===== src/rtl/imem_fetch.sv =====
// imem_fetch: PC/fetch sequencer for a combinational 8-bit instruction memory with a {pc, instr} prefetch FIFO
//   i_clk            system clock, all state on the rising edge
//   i_clear          asynchronous active-low reset
//   i_start          begin fetching from START_ADDR (pulse, honoured in IDLE/DONE)
//   o_mem_addr       instruction memory address (the pc itself)
//   i_mem_instr      instruction returned by memory in the same cycle
//   i_redirect_valid load i_redirect_addr into pc and flush the FIFO (FETCH/DRAIN only)
//   i_redirect_addr  redirect target
//   o_out_valid      FIFO head valid
//   i_out_ready      decode accepts the head this cycle
//   o_out_instr      instruction at the FIFO head
//   o_out_pc         address of the instruction at the FIFO head
//   o_busy           high in FETCH or DRAIN
//   o_done           high in DONE
//   o_fetch_count    instructions pushed since the last start (wraps)
module imem_fetch #(
  parameter int START_ADDR = 0,
  parameter int PROG_LEN   = 11,
  parameter int DEPTH      = 4
) (
  input  logic       i_clk,
  input  logic       i_clear,
  input  logic       i_start,
  output logic [7:0] o_mem_addr,
  input  logic [7:0] i_mem_instr,
  input  logic       i_redirect_valid,
  input  logic [7:0] i_redirect_addr,
  output logic       o_out_valid,
  input  logic       i_out_ready,
  output logic [7:0] o_out_instr,
  output logic [7:0] o_out_pc,
  output logic       o_busy,
  output logic       o_done,
  output logic [7:0] o_fetch_count
);
  localparam int AW = $clog2(DEPTH);
  localparam int CW = AW + 1;
  typedef enum logic [1:0] {IDLE, FETCH, DRAIN, DONE} state_t;
  state_t          r_state;
  logic [7:0]      r_pc;
  logic [7:0]      r_fetch_count;
  logic [CW-1:0]   r_count;
  logic [AW-1:0]   r_rd;
  logic [AW-1:0]   r_wr;
  logic            r_busy;
  logic            r_done;
  logic [7:0]      r_instr [DEPTH];
  logic [7:0]      r_pcs   [DEPTH];
  logic            w_redir;
  logic            w_pop;
  logic            w_push;
  logic            w_pc_ok;
  assign w_pc_ok = r_pc < 8'(PROG_LEN);
  // Redirect outranks both handshakes: the flush discards any pop and blocks the push.
  assign w_redir = i_redirect_valid & (r_state == FETCH || r_state == DRAIN);
  assign w_pop   = o_out_valid & i_out_ready & ~w_redir;
  // A pop in the same cycle frees a slot, so a full FIFO can still accept.
  assign w_push  = (r_state == FETCH) & w_pc_ok & ~w_redir & (r_count != CW'(DEPTH) | w_pop);
  assign o_mem_addr    = r_pc;
  assign o_out_valid   = r_count != '0;
  assign o_out_instr   = o_out_valid ? r_instr[r_rd] : '0;
  assign o_out_pc      = o_out_valid ? r_pcs[r_rd] : '0;
  assign o_busy        = r_busy;
  assign o_done        = r_done;
  assign o_fetch_count = r_fetch_count;
  always_ff @(posedge i_clk) begin
    if (w_push) begin
      r_instr[r_wr] <= i_mem_instr;
      r_pcs[r_wr]   <= r_pc;
    end
  end
  always_ff @(posedge i_clk or negedge i_clear) begin
    if (!i_clear) begin
      r_state       <= IDLE;
      r_pc          <= '0;
      r_fetch_count <= '0;
      r_count       <= '0;
      r_rd          <= '0;
      r_wr          <= '0;
      r_busy        <= 1'b0;
      r_done        <= 1'b0;
    end else if (w_redir) begin
      r_state <= FETCH;
      r_pc    <= i_redirect_addr;
      r_count <= '0;
      r_rd    <= '0;
      r_wr    <= '0;
      r_busy  <= 1'b1;
      r_done  <= 1'b0;
    end else begin
      if (w_push) begin
        r_pc          <= r_pc + 8'd1;
        r_wr          <= r_wr + AW'(1);
        r_fetch_count <= r_fetch_count + 8'd1;
      end
      if (w_pop)
        r_rd <= r_rd + AW'(1);
      r_count <= r_count + CW'(w_push) - CW'(w_pop);
      case (r_state)
        IDLE, DONE: begin
          if (i_start) begin
            r_state       <= FETCH;
            r_pc          <= 8'(START_ADDR);
            r_fetch_count <= '0;
            r_busy        <= 1'b1;
            r_done        <= 1'b0;
          end
        end
        FETCH: begin
          if (!w_pc_ok)
            r_state <= DRAIN;
        end
        DRAIN: begin
          if (r_count == '0) begin
            r_state <= DONE;
            r_busy  <= 1'b0;
            r_done  <= 1'b1;
          end
        end
        default: r_state <= IDLE;
      endcase
    end
  end
endmodule


===== config.mk =====
export PLATFORM = ihp-sg13g2
export DESIGN_NAME = imem_fetch
export DESIGN_NICKNAME = d
export VERILOG_FILES = /design/src/rtl/imem_fetch.sv
export SDC_FILE = /design/constraint.sdc
export NUM_CORES = 1
export LEC_CHECK = 0
export BUFFER_PORTS_ARGS = -buffer_cell sg13g2_buf_2
export CORE_MARGIN = 20
export CORE_UTILIZATION = 45
export CTS_CLUSTER_SIZE = 5
export DETAILED_ROUTE_END_ITERATION = 8
export PLACE_DENSITY = 0.73
export SETUP_SLACK_MARGIN = 0.05
export SLEW_MARGIN = 10
export SYNTH_ARGS = -nofsm -noshare
export SYNTH_HDL_FRONTEND = slang
export SYNTH_SLANG_ARGS = --single-unit

===== constraint.sdc =====
create_clock -name i_clk -period 1.5 [get_ports i_clk]
set_input_delay 0.3 -clock i_clk [delete_from_list [all_inputs] [get_ports i_clk]]
set_output_delay 0.3 -clock i_clk [all_outputs]
set_load 0.01 [all_outputs]

===== ihp-sg13g2_excerpts/config.mk =====
# From ihp-sg13g2/config.mk (excerpt)
# A value set with ?= is a default, which the design's own settings replace.
export DONT_USE_CELLS += \
sg13g2_lgcp_1 \
sg13g2_sighold \
sg13g2_slgcp_1 \
sg13g2_dfrbp_2
export IO_PLACER_V ?= Metal2
export IO_PLACER_H ?= Metal3
export MIN_ROUTING_LAYER    ?= Metal2
export MAX_ROUTING_LAYER    ?= Metal5

===== ihp-sg13g2_excerpts/tech.lef =====
# From ihp-sg13g2/lef/sg13g2_tech.lef (excerpt)
LAYER Metal2
  TYPE ROUTING ;
  DIRECTION VERTICAL ;
  PITCH 0.48 ;
  WIDTH 0.20 ;
END Metal2
LAYER Metal3
  TYPE ROUTING ;
  DIRECTION HORIZONTAL ;
  PITCH 0.42 ;
  WIDTH 0.20 ;
END Metal3
LAYER Metal4
  TYPE ROUTING ;
  DIRECTION VERTICAL ;
  PITCH 0.48 ;
  WIDTH 0.20 ;
END Metal4
LAYER Metal5
  TYPE ROUTING ;
  DIRECTION HORIZONTAL ;
  PITCH 0.42 ;
  WIDTH 0.20 ;
END Metal5
# From ihp-sg13g2/lef/sg13g2_stdcell.lef (excerpt)
SITE CoreSite
  CLASS CORE ;
  SIZE 0.48 BY 3.78 ;
END CoreSite

===== ihp-sg13g2_excerpts/setRC.tcl =====
# From ihp-sg13g2/setRC.tcl (excerpt)
# kohm/um and pF/um, for estimates until the routed wires are extracted.
set_layer_rc -layer Metal2 -resistance 2.53519E-03 -capacitance 1.69121E-04
set_layer_rc -layer Metal3 -resistance 1.54329E-03 -capacitance 1.82832E-04
set_layer_rc -layer Metal4 -resistance 6.31424E-04 -capacitance 1.66454E-04
set_layer_rc -layer Metal5 -resistance 6.84051E-04 -capacitance 8.57431E-05
set_wire_rc -signal -resistance 2.07259E-03 -capacitance 1.73072E-04
set_wire_rc -clock -resistance 2.48603E-03 -capacitance 1.44812E-04

===== ihp-sg13g2_excerpts/cells.lib =====
/* An excerpt, not the whole library; the values are those that the flow read. It holds, for a
   selection of cell families, the type with the most total area after synthesis of the first run.
   It also covers part of the worst setup path after synthesis of the first run. Some of that path's
   arcs have their delay table, with only the index points near the path's slews and loads. Of an
   arc's conditions, only those that set its delay on the path are kept. Everything else is left
   out. */
/* ihp-sg13g2/lib/sg13g2_stdcell_typ_1p20V_25C.lib */
library (sg13g2_stdcell_typ_1p20V_25C) {
  delay_model : table_lookup;
  capacitive_load_unit (1,pf);
  leakage_power_unit : "1pW";
  time_unit : "1ns";
  voltage_unit : "1V";
  nom_temperature : 25;
  nom_voltage : 1.2;
  operating_conditions (sg13g2_stdcell_typ_1p20V_25C) {
    process : 1;
    temperature : 25;
    voltage : 1.2;
  }
  lu_table_template (TIMING_DELAY_7x7ds1) {
    variable_1 : input_net_transition;
    variable_2 : total_output_net_capacitance;
  }
  cell (sg13g2_a21o_1) {
    area : 12.7008;
    pin (X) {
      direction : "output";
      function : "((A1*A2)+B1)";
      timing () {
        related_pin : "A2";
        timing_sense : positive_unate;
        timing_type : combinational;
        when : "!B1";
        cell_rise (TIMING_DELAY_7x7ds1) {
          index_1 ("0.0966, 0.174");
          index_2 ("0.001, 0.0234");
          values ( \
            "0.117911, 0.188922", \
            "0.142171, 0.214277" \
          );
        }
      }
    }
    pin (A1) {
      direction : "input";
      capacitance : 0.00271758;
      rise_capacitance : 0.00270998;
      fall_capacitance : 0.00272519;
    }
    pin (A2) {
      direction : "input";
      capacitance : 0.00280734;
      rise_capacitance : 0.00285139;
      fall_capacitance : 0.00276328;
    }
    pin (B1) {
      direction : "input";
      capacitance : 0.00263163;
      rise_capacitance : 0.00269596;
      fall_capacitance : 0.00256731;
    }
  }
  cell (sg13g2_and2_1) {
    area : 9.072;
    cell_leakage_power : 137.61;
    pin (X) {
      direction : "output";
      function : "(A*B)";
    }
    pin (A) {
      direction : "input";
      capacitance : 0.00254256;
      rise_capacitance : 0.00254437;
      fall_capacitance : 0.00254074;
    }
    pin (B) {
      direction : "input";
      capacitance : 0.00253612;
      rise_capacitance : 0.0025895;
      fall_capacitance : 0.00248274;
    }
  }
  cell (sg13g2_and3_1) {
    area : 12.7008;
    pin (X) {
      direction : "output";
      function : "(A*B*C)";
      timing () {
        related_pin : "A";
        timing_sense : positive_unate;
        timing_type : combinational;
        cell_fall (TIMING_DELAY_7x7ds1) {
          index_1 ("0.0186, 0.0966");
          index_2 ("0.001, 0.0234");
          values ( \
            "0.0603311, 0.11736", \
            "0.0950463, 0.153547" \
          );
        }
      }
    }
    pin (A) {
      direction : "input";
      capacitance : 0.00253572;
      rise_capacitance : 0.0025286;
      fall_capacitance : 0.00254283;
    }
    pin (B) {
      direction : "input";
      capacitance : 0.00251441;
      rise_capacitance : 0.00255653;
      fall_capacitance : 0.00247229;
    }
    pin (C) {
      direction : "input";
      capacitance : 0.00252248;
      rise_capacitance : 0.00257661;
      fall_capacitance : 0.00246835;
    }
  }
  cell (sg13g2_dfrbpq_1) {
    area : 48.9888;
    cell_leakage_power : 510.516;
    pin (Q) {
      direction : "output";
      function : "IQ";
      timing () {
        related_pin : "CLK";
        timing_sense : non_unate;
        timing_type : rising_edge;
        cell_rise (TIMING_DELAY_7x7ds1) {
          index_1 ("0.0186, 0.0966");
          index_2 ("0.0234, 0.039");
          values ( \
            "0.221556, 0.264872", \
            "0.259702, 0.303134" \
          );
        }
      }
    }
    pin (CLK) {
      direction : "input";
      capacitance : 0.00276968;
      rise_capacitance : 0.00296935;
      fall_capacitance : 0.00253673;
    }
    pin (D) {
      direction : "input";
      capacitance : 0.00141962;
      rise_capacitance : 0.00140953;
      fall_capacitance : 0.00142972;
    }
    pin (RESET_B) {
      direction : "input";
      capacitance : 0.00508666;
      rise_capacitance : 0.00509659;
      fall_capacitance : 0.00507838;
    }
    ff (IQ,IQN) {
      clear : "RESET_B'";
      clocked_on : "CLK";
      next_state : "D";
    }
  }
  cell (sg13g2_mux2_1) {
    area : 18.144;
    cell_leakage_power : 246.339;
    pin (X) {
      direction : "output";
      function : "(!S*A0)+(S*A1)";
      timing () {
        related_pin : "S";
        timing_sense : negative_unate;
        timing_type : combinational;
        when : "(A0 * !A1)";
        cell_fall (TIMING_DELAY_7x7ds1) {
          index_1 ("0.174, 0.3294");
          index_2 ("0.001, 0.0234, 0.039");
          values ( \
            "0.193266, 0.259153, 0.295551", \
            "0.223782, 0.289763, 0.326061" \
          );
        }
      }
    }
    pin (A0) {
      direction : "input";
      capacitance : 0.00278055;
      rise_capacitance : 0.00282301;
      fall_capacitance : 0.00273808;
    }
    pin (A1) {
      direction : "input";
      capacitance : 0.00288461;
      rise_capacitance : 0.0029269;
      fall_capacitance : 0.00284232;
    }
    pin (S) {
      direction : "input";
      capacitance : 0.00505031;
      rise_capacitance : 0.00509659;
      fall_capacitance : 0.00500403;
    }
  }
  cell (sg13g2_nand3_1) {
    area : 9.072;
    pin (Y) {
      direction : "output";
      function : "!(A*B*C)";
      timing () {
        related_pin : "B";
        timing_sense : negative_unate;
        timing_type : combinational;
        cell_rise (TIMING_DELAY_7x7ds1) {
          index_1 ("0.0186, 0.0966, 0.174");
          index_2 ("0.001, 0.0234, 0.039");
          values ( \
            "0.0295372, 0.0930953, 0.136422", \
            "0.057047, 0.136423, 0.18092", \
            "0.0721303, 0.171405, 0.220565" \
          );
        }
      }
    }
    pin (A) {
      direction : "input";
      capacitance : 0.00287977;
      rise_capacitance : 0.00291574;
      fall_capacitance : 0.0028438;
    }
    pin (B) {
      direction : "input";
      capacitance : 0.00300949;
      rise_capacitance : 0.00311491;
      fall_capacitance : 0.00290407;
    }
    pin (C) {
      direction : "input";
      capacitance : 0.00297917;
      rise_capacitance : 0.00310025;
      fall_capacitance : 0.00285809;
    }
  }
}

== The excerpt's cells in the synthesized netlist of the first run ==
Instances and area
  dfrbpq_1: number 91, area of all instances 4458.0 sq um
  mux2_1: number 51, area of all instances 925.3 sq um
  and2_1: number 26, area of all instances 235.9 sq um
  nand3_1: number 13, area of all instances 117.9 sq um
  a21o_1: number 5, area of all instances 63.5 sq um
  and3_1: number 3, area of all instances 38.1 sq um
  types not in the excerpt (24): number 156, area of all instances 1888.6 sq um
  total: number 345, area of all instances 7727.3 sq um

== Cell delays on the worst setup path before layout of the first run ==
Ideal clock, no wire load.
Start of the path
  path kind: register to register
  clock arrival at the launching flip-flop: 0.0000 ns
Arc by arc
  dfrbpq_1: pins CLK->Q, edge in and out rise->rise, slew at the input 0.0000 ns, load capacitance 0.0348 pF, arc delay 0.2442 ns
  a21o_1: pins A2->X, edge in and out rise->rise, slew at the input 0.1489 ns, load capacitance 0.0088 pF, arc delay 0.1594 ns
  nand2_1: pins B->Y, edge in and out rise->fall, slew at the input 0.0530 ns, load capacitance 0.0084 pF, arc delay 0.0784 ns
  and3_1: pins A->X, edge in and out fall->fall, slew at the input 0.0792 ns, load capacitance 0.0087 pF, arc delay 0.1072 ns
  nand3_1: pins B->Y, edge in and out fall->rise, slew at the input 0.0394 ns, load capacitance 0.0023 pF, arc delay 0.0408 ns
  buf_1: pins A->X, edge in and out rise->rise, slew at the input 0.0318 ns, load capacitance 0.0329 pF, arc delay 0.1475 ns
  buf_1: pins A->X, edge in and out rise->rise, slew at the input 0.1419 ns, load capacitance 0.0409 pF, arc delay 0.2108 ns
  mux2_1: pins S->X, edge in and out rise->fall, slew at the input 0.1748 ns, load capacitance 0.0014 pF, arc delay 0.1947 ns
At the end point
  arrival time: 1.1830 ns
  data required time: 1.3783 ns
  setup slack: 0.1953 ns

==> results.toml, run 1 <==
[routing]
first_iter_violations = 67
routedWlPerCell_um = 25.7
route.detailed.drc = 0
routed_wl_um = 13000
ant_nets = 0
drtPass1Iterations = 4
routed_via_density = 5.61
dr_total_vias = 2850

[pwr]
comb_power_share_pct = 24.6
clock_power_share_pct = 18.8
leakage_nw = 488
peakVddDrop_uv = 8380
p_switching_mw = 1.63
p_int_mw = 5.85
seqPwrFrac_pct = 56.6
total_power_mw = 7.48
switching_share_pct = 21.8
power_per_cell_area_nw_per_um2 = 804

[logic_synthesis]
synth.avg_cell_area_um2 = 22.4
ys_types = 30
ys_top_cells_by_area = "dfrbpq_1 (58%), mux2_1 (12%), mux4_1 (7.9%)"
syn_area_um2 = 7730
ys_seq_area_share_pct = 57.7
ys_seq_elements = 91
synth_ff_type = "dfrbpq_1"
ys_warn_count = 1
synth_top_area_cell = "dfrbpq_1"
synthCells = 345
synth_top_area_share_pct = 57.7

[worst_setup_path]
path_class = "flop to output pin"
crit_path_end_kind = "output pin"
path_max_fanout = 5
start_kind = "flop"
r2r-start = "o_mem_addr[0]"
reg2reg_depth = 6
reg2reg_to = "r_pcs[2][1]"
required_ns = 1.20
ff2ff_setup_slack_ns = 0.15
cp.arrival_ns = 1.11

[placement]
port_buffers = 55
place_ws_ns = 0.0801
dp.cells = 484
place_congestion = 0.517
dpl.hpwl_um = 10100

[outcome]
outcome = "finished with violations"
violations = "max-fanout violations"

[sta]
finalSetupTns_ns = 0
fmax_ghz = 0.707
setup_viol = 0
setup_slack_ns = 0.0850
finalHoldViolCount = 0
rsz0062_at_grt = "yes"
period_minus_slack_ns = 1.41
tightest_slew_ns = 0.341
hold_ws_ns = 0.126
drv_fanout = 1
finalCritPeriodShare_pct = 94.3
final_max_slew_viol_count = 0
skew_ns = 0.00468
slew_headroom_pct = 86.4

[clock_tree]
numCtsBuffers = 17
h-tree-depth = 4
ctsHoldBuffers = 0
clkLatencyLatePin_ns = 0.33
clock-sinks = 91
cts-root-buf = "buf_4"
clockBufferDepth = 2
cts_tree = "done"
clkTransAtPathRegs_ns = 0.04

[min_path]
min-delay-start = "i_redirect_addr[2]"
hp-class = "primary input to flop"
min_to = "o_mem_addr[2]"
whs_path_depth = 3

[global_routing]
grt_pass1_vias = 3067
grt_max_degree = 17
grt_pass1_wl_um = 20400
grt_usage_pct = 6.26
antenna_found_initial = 0
grt-ovfl-total = 0

[finish]
drive_gt1_share_pct = 18.7
area_growth_syn_to_layout_pct = 20.5
antenna_cells = 0
fin_nets = 526
instances_no_fill = 508

[die]
coreArea_um2 = 16300
start_util_pct = 47.4
taps = 0
die_height_um = 171
die_area_um2 = 29300
io_pins = 56
die_x_um = 171
row_count = 33

[job]
drv_cap = 0
==> layout make-up <==
class                      count  area [µm²]
clock buffer                  17         392
clock inverter                 5        27.2
fill                         853        6970
inverter                      12        65.3
multi-input combinational    222        3020
sequential                    91        4470
tie                           64         464
timing repair buffer          97         876
==> logic make-up (layout without fill, tap and decap cells) <==
group,after synthesis,after routing,share of synthesized area (%)
AND/OR/NAND/NOR,113,113,13.1
flip-flops,91,91,57.7
multiplexers,67,67,19.9
AO/OA/AOI/OAI,33,33,4.32
buffers and inverters,31,131,3.26
XOR/XNOR,9,9,1.69
other,1,64,0.0939
==> worst max-delay path, cell delays in order, from the launching register on <==
cell      delay [ns]
dfrbpq_2        0.22
buf_4           0.15
mux4_1          0.25
nor2b_1         0.08
buf_2           0.08
==> through the flow <==
stage                     instance area (µm²)  util [%]
final                                    9310      57.2
after floorplan                          8180         -
after global routing                     9310      57.2
after global placement                   8820      54.2
after CTS                                9280      57.0
after detailed placement                 8820      54.2
==> sequential cells by signal, indices dropped and copies added, names as in the netlist <==
name / count
r_pcs: 32
o_done: 1
r_count: 3
r_rd: 2
o_fetch_count: 8
r_wr: 2
o_busy: 1
o_mem_addr: 8
r_state: 2
r_instr: 32
==> power groups by stage <==
stage | Combinational (mW) | Clock [mW] | Sequential, mW
after CTS | 1.84 | 1.44 | 4.24
after global placement | 1.77 | 0 | 4.25
after floorplan | 1.28 | 0 | 4.22
final | 1.84 | 1.41 | 4.24
after global routing | 2.01 | 1.53 | 4.28
after detailed placement | 1.81 | 0 | 4.27
==> metal layers <==
metal / global-route usage, % / routed length (µm) / vias up
Metal2: 15.4 / 7090 / 1268
Metal4: 0 / 129 / 0
Metal1: - / - / 1556
Metal5: 0 / 0 / -
Metal3: 10.2 / 5830 / 26
==> synth_stat cells (4+ instances only) <==
| cell | count |
|---|---|
| dfrbpq_1 | 91 |
| mux2_1 | 51 |
| nand4_1 | 4 |
| nor2_1 | 17 |
| nand2_1 | 13 |
| o21ai_1 | 16 |
| inv_1 | 12 |
| a21o_1 | 5 |
| buf_1 | 11 |
| nand2b_1 | 5 |
| xnor2_1 | 4 |
| a22oi_1 | 6 |
| xor2_1 | 5 |
| and2_1 | 26 |
| mux4_1 | 16 |
| buf_2 | 5 |
| nand3_1 | 13 |
| nor2b_1 | 19 |
| a21oi_1 | 5 |
| nor3_1 | 4 |
==> cell usage in the layout (no fill, tap or decap) <==
| cell | Yosys | layout |
|---|---|---|
| dfrbpq_1 | 91 | 86 |
| tiehi | 1 | 64 |
| buf_2 | 5 | 62 |
| mux2_1 | 51 | 51 |
| buf_1 | 11 | 28 |
| and2_1 | 26 | 26 |
| nor2b_1 | 19 | 18 |
| inv_1 | 12 | 17 |
| nor2_1 | 17 | 17 |
| buf_8 | 2 | 17 |
| o21ai_1 | 16 | 16 |
| mux4_1 | 16 | 16 |
| nand3_1 | 13 | 13 |
| nand2_1 | 13 | 13 |
| buf_4 | 1 | 7 |
| a22oi_1 | 6 | 6 |
| a21o_1 | 5 | 5 |
| nand2b_1 | 5 | 5 |
| xor2_1 | 5 | 5 |
| a21oi_1 | 5 | 5 |
| dfrbpq_2 | 0 | 5 |
| xnor2_1 | 4 | 4 |
| nand4_1 | 4 | 4 |
| and3_1 | 3 | 3 |
| nor3_1 | 4 | 3 |
| or2_1 | 3 | 3 |
| nor3_2 | 1 | 2 |
| nor2b_2 | 1 | 2 |
| nand3b_1 | 2 | 2 |
| nor4_1 | 2 | 2 |
| a221oi_1 | 1 | 1 |
==> worst max path at each step <==
stage | startpoint | end | slack [ns] | depth (start not counted)
2_1_floorplan | o_mem_addr[0] | r_instr[0][2] | 0.20 | 7
3_3_place_gp | i_out_ready | r_instr[2][6] | 0.10 | 7
3_5_place_dp | i_out_ready | r_pcs[2][1] | 0.08 | 7
4_1_cts | r_count[1] | o_out_pc[5] | 0.06 | 5
5_1_grt | r_rd[0] | o_out_instr[4] | 0.02 | 4
6_report | r_rd[0] | o_out_instr[7] | 0.09 | 4
==> repair_timing <==
item / in CTS / in global routing
pin swaps: 0 / 1
resized for setup: 10 / 9
setup buffers: 1 / 1
endpoints found under the setup margin: 17 / 18
Power figures use the tool's default switching activity.
==> run 2: changes to the inputs <==
--- a/config.mk
+++ b/config.mk
@@ -10,7 +10,7 @@
 export CORE_UTILIZATION = 45
 export CTS_CLUSTER_SIZE = 5
 export DETAILED_ROUTE_END_ITERATION = 8
-export PLACE_DENSITY = 0.73
+export PLACE_DENSITY = 0.76
 export SETUP_SLACK_MARGIN = 0.05
 export SLEW_MARGIN = 10
 export SYNTH_ARGS = -nofsm -noshare
==> constraint.sdc (replaced) <==
create_clock -name i_clk -period 1.2 [get_ports i_clk]
set_input_delay 0.24 -clock i_clk [delete_from_list [all_inputs] [get_ports i_clk]]
set_output_delay 0.24 -clock i_clk [all_outputs]
set_load 0.01 [all_outputs]
==> run 2 against run 1 <==
Against the previous run: the flow finishes with violations (max-fanout violations, negative setup slack); power up 34%; combinational power up 59%; highest routed layer unchanged; worst hold slack worse by 0.056 ns; flip-flop and latch count unchanged.
==> results.toml, run 2 (synthesis gave the netlist of run 1 again) <==
[global_routing]
antenna_found_initial = 0
grt_max_degree = 17
grt_usage_pct = 6.65
grt_pass1_vias = 3294
grt_pass1_wl_um = 22000
grt-ovfl-total = 0

[clock_tree]
clockBufferDepth = 2
clkLatencyLatePin_ns = 0.34
h-tree-depth = 4
clkTransAtPathRegs_ns = 0.04
clock-sinks = 91
cts-root-buf = "buf_4"
numCtsBuffers = 17
cts_tree = "done"

[routing]
routed_via_density = 5.60
routedWlPerCell_um = 26.0
routed_wl_um = 14100
route.detailed.drc = 0
ant_nets = 0
first_iter_violations = 96
dr_total_vias = 3034
drtPass1Iterations = 4

[die]
die_x_um = 171
coreArea_um2 = 16300
io_pins = 56
taps = 0
start_util_pct = 47.4
die_height_um = 171
die_area_um2 = 29300
row_count = 33

[worst_setup_path]
required_ns = 0.96
crit_path_end_kind = "output pin"
critPathBufInv = 2
path_class = "flop to output pin"
r2r-start = "o_mem_addr[5]"
critical_path.slowest_cell = "dfrbpq_2"
start_kind = "flop"
slowest_delay_ns = 0.24
crit_family = "flip-flops"
reg2reg_to = "r_count[2]"
path_max_fanout = 8
ff2ff_setup_slack_ns = -0.01
reg2reg_depth = 8
worstPathCellList = "buf_16 > mux4_1 > nor2b_2 > buf_2"
cp.arrival_ns = 1.08

[sta]
fmax_ghz = 0.758
tightest_slew_ns = 0.223
period_minus_slack_ns = 1.32
drv_fanout = 1
setup_viol = 20
skew_ns = 0.00784
final_max_slew_viol_count = 0
finalHoldViolCount = 0
setup_slack_ns = -0.118
rsz0062_at_grt = "yes"
slew_headroom_pct = 91.1
finalCritPeriodShare_pct = 110
finalSetupTns_ns = -1.70

[finish]
drive_gt1_share_pct = 25.3
utilization_pct = 61.5
fin_nets = 553
reg_top3 = "r_instr: 32 flops, r_pcs: 32 flops"
final_common_cell = "dfrbpq_1"
antenna_cells = 0
area_growth_syn_to_layout_pct = 29.7
most-common-layout-cells = "dfrbpq_1 (81), buf_2 (69), tiehi (64), mux2_1 (51), buf_1 (38)"

[pwr]
peakVddDrop_uv = 11200
switching_share_pct = 22.3
leakage_nw = 465
comb_power_share_pct = 29.1
power_per_cell_area_nw_per_um2 = 1000
clock_power_share_pct = 18.6
p_int_mw = 7.81
p_switching_mw = 2.24
seqPwrFrac_pct = 52.3

[min_path]
whs_path_depth = 3
min-delay-start = "i_redirect_addr[2]"
min_to = "o_mem_addr[2]"
hp-class = "primary input to flop"

[placement]
dpl.hpwl_um = 10400
port_buffers = 55
place_congestion = 0.526

[outcome]
violations = "max-fanout violations, negative setup slack"
outcome = "finished with violations"

[job]
drv_cap = 0
[run 2: cell count changes in the layout (fill, tap and decap cells not counted), sizes merged]
cell / change
buf: +34
[run 2: routing by layer]
metal / track usage, % / routed length (µm) / part of all wire [%]
Metal2: 16.3 / 7600 / 54
Metal4: 0.0785 / 286 / 2.0
Metal5: 0 / 0 / 0
Metal3: 10.9 / 6200 / 44
[run 2: worst max path at each step]
stage,start,endpoint,slack [ns],cells after the start
6_report,r_rd[0],o_out_pc[3],-0.12,4
5_1_grt,r_rd[0],o_out_pc[5],-0.19,4
4_1_cts,r_rd[0],o_out_pc[3],-0.15,4
3_5_place_dp,i_redirect_valid,r_instr[3][1],-0.06,7
3_3_place_gp,i_redirect_valid,r_instr[3][0],-0.04,7
2_1_floorplan,o_mem_addr[1],r_instr[1][3],-0.06,8
[run 2: power groups by stage]
| stage | combinational (mW) | sequential, mW | clock, mW |
|---|---|---|---|
| after floorplan | 1.61 | 5.28 | 0 |
| after global placement | 2.42 | 5.27 | 0 |
| after detailed placement | 2.47 | 5.30 | 0 |
| after CTS | 2.80 | 5.26 | 1.91 |
| after global routing | 3.14 | 5.31 | 2.03 |
| final | 2.93 | 5.26 | 1.87 |
[run 2: worst reg2reg max path: stages (launching register included)]
cell and delay (ns):
dfrbpq_2 0.19, nor3_2 0.12, buf_2 0.11, buf_1 0.07
nand3_1 0.14, nor2_2 0.11, buf_8 0.10, o21ai_1 0.06
a221oi_1 0.16
[run 2: cell type report]
| type | count | area (µm²) |
|---|---|---|
| inverter | 12 | 78.0 |
| fill | 791 | 6270 |
| sequential | 91 | 4480 |
| tie | 64 | 464 |
| multi-input combinational | 222 | 3080 |
| timing repair buffer | 124 | 1460 |
| clock inverter | 5 | 27.2 |
| clock buffer | 24 | 443 |
[run 2: per-stage QoR]
step | setup WS (ns) | std cells | total power [mW] | hold slack (ns) | area, µm²
after CTS | -0.148 | 535 | 9.97 | 0.0533 | 9820
after global placement | -0.0448 | 498 | 7.69 | 0.264 | 9010
after detailed placement | -0.0601 | 498 | 7.76 | 0.266 | 9010
final | -0.118 | 542 | 10.1 | 0.0701 | 10000
after global routing | -0.186 | 542 | 10.5 | 0.0451 | 10000
after floorplan | -0.0555 | 408 | 6.89 | 0.254 | 8220
[run 2: repair_timing]
action | 4_1_cts | 5_1_grt
endpoints found under the setup margin | 48 | 99
pin swaps | 8 | 19
hold buffers | 0 | 0
gates resized for setup | 39 | 27
setup buffers | 8 | 7
==> run 3: changes to the inputs <==
--- a/config.mk
+++ b/config.mk
@@ -7,10 +7,10 @@
 export LEC_CHECK = 0
 export BUFFER_PORTS_ARGS = -buffer_cell sg13g2_buf_2
 export CORE_MARGIN = 20
-export CORE_UTILIZATION = 45
+export CORE_UTILIZATION = 40
 export CTS_CLUSTER_SIZE = 5
 export DETAILED_ROUTE_END_ITERATION = 8
-export PLACE_DENSITY = 0.76
+export PLACE_DENSITY = 0.69
 export SETUP_SLACK_MARGIN = 0.05
 export SLEW_MARGIN = 10
 export SYNTH_ARGS = -nofsm -noshare
==> run 3 against run 2 <==
Against the previous run: the run still ends with max-fanout violations, negative setup slack unresolved; via count fell by 1.6%; power up 9.4%; clock-buffer cell count grew 3; combinational power is 7.8% lower; wire length is essentially flat; global-route usage shrank 0.62 points; utilization fell by 7.3 points; die area is 9.5% higher; critical endpoint is now o_out_instr[1]; register-to-register slack barely moved; sequential power about the same; setup slack improved by 0.046 ns.
==> results.toml, run 3 (synthesis gave the netlist of run 1 again) <==
[global_routing]
grt_max_degree = 17
grt_usage_pct = 6.03
antenna_found_initial = 0
grt_pass1_vias = 3166
grt_pass1_wl_um = 21300
grt-ovfl-total = 0

[pwr]
peakVddDrop_uv = 6680
power_per_cell_area_nw_per_um2 = 1070
leakage_nw = 611
total_power_mw = 11.0

[placement]
place_ws_ns = -0.0663
port_buffers = 55
place_congestion = 0.534
dp.cells = 499
place_area_um2 = 9010
dpl.hpwl_um = 10400

[clock_tree]
ctsHoldBuffers = 0
cts_tree = "done"
clkLatencyLatePin_ns = 0.30
cts-root-buf = "buf_8"
h-tree-depth = 4
clkTransAtPathRegs_ns = 0.03
clock-sinks = 91
clockBufferDepth = 2
numCtsBuffers = 17

[sta]
rsz0062_at_grt = "yes"
finalCritPeriodShare_pct = 106
finalHoldViolCount = 0
final_max_slew_viol_count = 0
drv_fanout = 1
fmax_ghz = 0.786
setup_slack_ns = -0.0722
skew_ns = 0.0121
period_minus_slack_ns = 1.27
tightest_slew_ns = 0.223
slew_headroom_pct = 91.1
setup_viol = 18

[finish]
reg_top3 = "r_instr: 32 flops, r_pcs: 32 flops"
most-common-layout-cells = "dfrbpq_1 (83), buf_2 (69), tiehi (64), mux2_1 (51), buf_1 (46)"
drive_gt1_share_pct = 23.3
utilization_pct = 54.2
antenna_cells = 0
fin_nets = 554
area_growth_syn_to_layout_pct = 32.5
fin_area_um2 = 10200
instances_no_fill = 546
final_common_cell = "dfrbpq_1"

[worst_setup_path]
slowest_delay_ns = 0.24
required_ns = 0.96
path_class = "flop to output pin"
crit_path_end_kind = "output pin"
critical_path.slowest_cell = "dfrbpq_2"
cp.arrival_ns = 1.03
critPathBufInv = 2
crit_family = "flip-flops"
start_kind = "flop"
worstPathCellList = "buf_16 > mux4_1 > nor2b_1 > buf_2"
path_max_fanout = 8

[routing]
routedWlPerCell_um = 25.8
routed_via_density = 5.47
routed_wl_um = 14100
drtPass1Iterations = 5
route.detailed.drc = 0
ant_nets = 0
dr_total_vias = 2984
first_iter_violations = 138

[die]
die_area_um2 = 32000
taps = 0
die_height_um = 179
row_count = 36
start_util_pct = 40.9
die_x_um = 179
coreArea_um2 = 18900
io_pins = 56

[min_path]
hp-class = "primary input to flop"

[job]
drv_cap = 0

[outcome]
violations = "max-fanout violations, negative setup slack"
outcome = "finished with violations"
[run 3: changes by cell type in the layout (fill, tap and decap cells not counted), moves of 3 or more]
cell     previous run  this run
buf_8              34        11
buf_16              3        18
buf_1              38        46
buf_4               4         8
nor2b_1            14        17
nor2b_2             6         3
[run 3: final cells by class]
type,instances,area (µm²)
clock buffers,27,822
clock inverters,5,27.2
fillers,1011,8640
inverters,12,65.3
multi-input cells,222,3060
flip-flops and latches,91,4470
tie cells,64,464
repair buffers,125,1330
[run 3: worst paths after layout]
| kind | startpoint | endpoint | slack, ns | depth (start not counted) |
|---|---|---|---|---|
| setup reg to reg | o_mem_addr[5] | r_instr[2][1] | -0.01 | 7 |
| setup / recovery | r_rd[0] | o_out_instr[1] | -0.07 | 4 |
| min in group asynchronous | i_clear | r_state[1] | 0.18 | 1 |
| max in group asynchronous | i_clear | o_mem_addr[7] | 0.71 | 3 |
| hold reg to reg | r_pcs[0][6] | r_pcs[0][6] | 0.27 | 1 |
| hold / removal | i_redirect_addr[1] | o_mem_addr[1] | 0.13 | 3 |
[run 3: metrics by stage]
stage / hold WS [ns] / TNS (ns)
finish: 0.127 / -0.913
CTS: 0.0956 / -1.16
global placement: 0.263 / -1.13
floorplan: 0.254 / -0.279
global route: 0.119 / -2.92
detailed placement: 0.264 / -1.37
[run 3: what timing repair did]
action,4_1_cts,5_1_grt
setup buffers,10,7
hold endpoints to repair,0,0
endpoints found under the setup margin,67,96
pin swaps,7,18
gates resized for setup,16,28
[run 3: worst reg2reg max path: stages, from the launching register on]
cell and delay [ns]:
dfrbpq_2 0.18, nor3_2 0.14, buf_1 0.11, and3_2 0.15, nand4_1 0.13, buf_2 0.15
buf_8 0.10, mux2_1 0.13
[run 3: where the power goes]
part	switching (mW)	internal [mW]
logic	1.17	1.54
clock network	0.957	2.10
registers	0.243	5.00
[run 3: routing by layer]
metal   GRT usage, %  wire, µm  share of wire (%)  vias up
Metal5             0         0                  0        -
Metal4             0       158                1.1        0
Metal3          9.52      5990                 43       33
Metal2          15.3      7940                 56     1322
Metal1             -         -                  -     1629
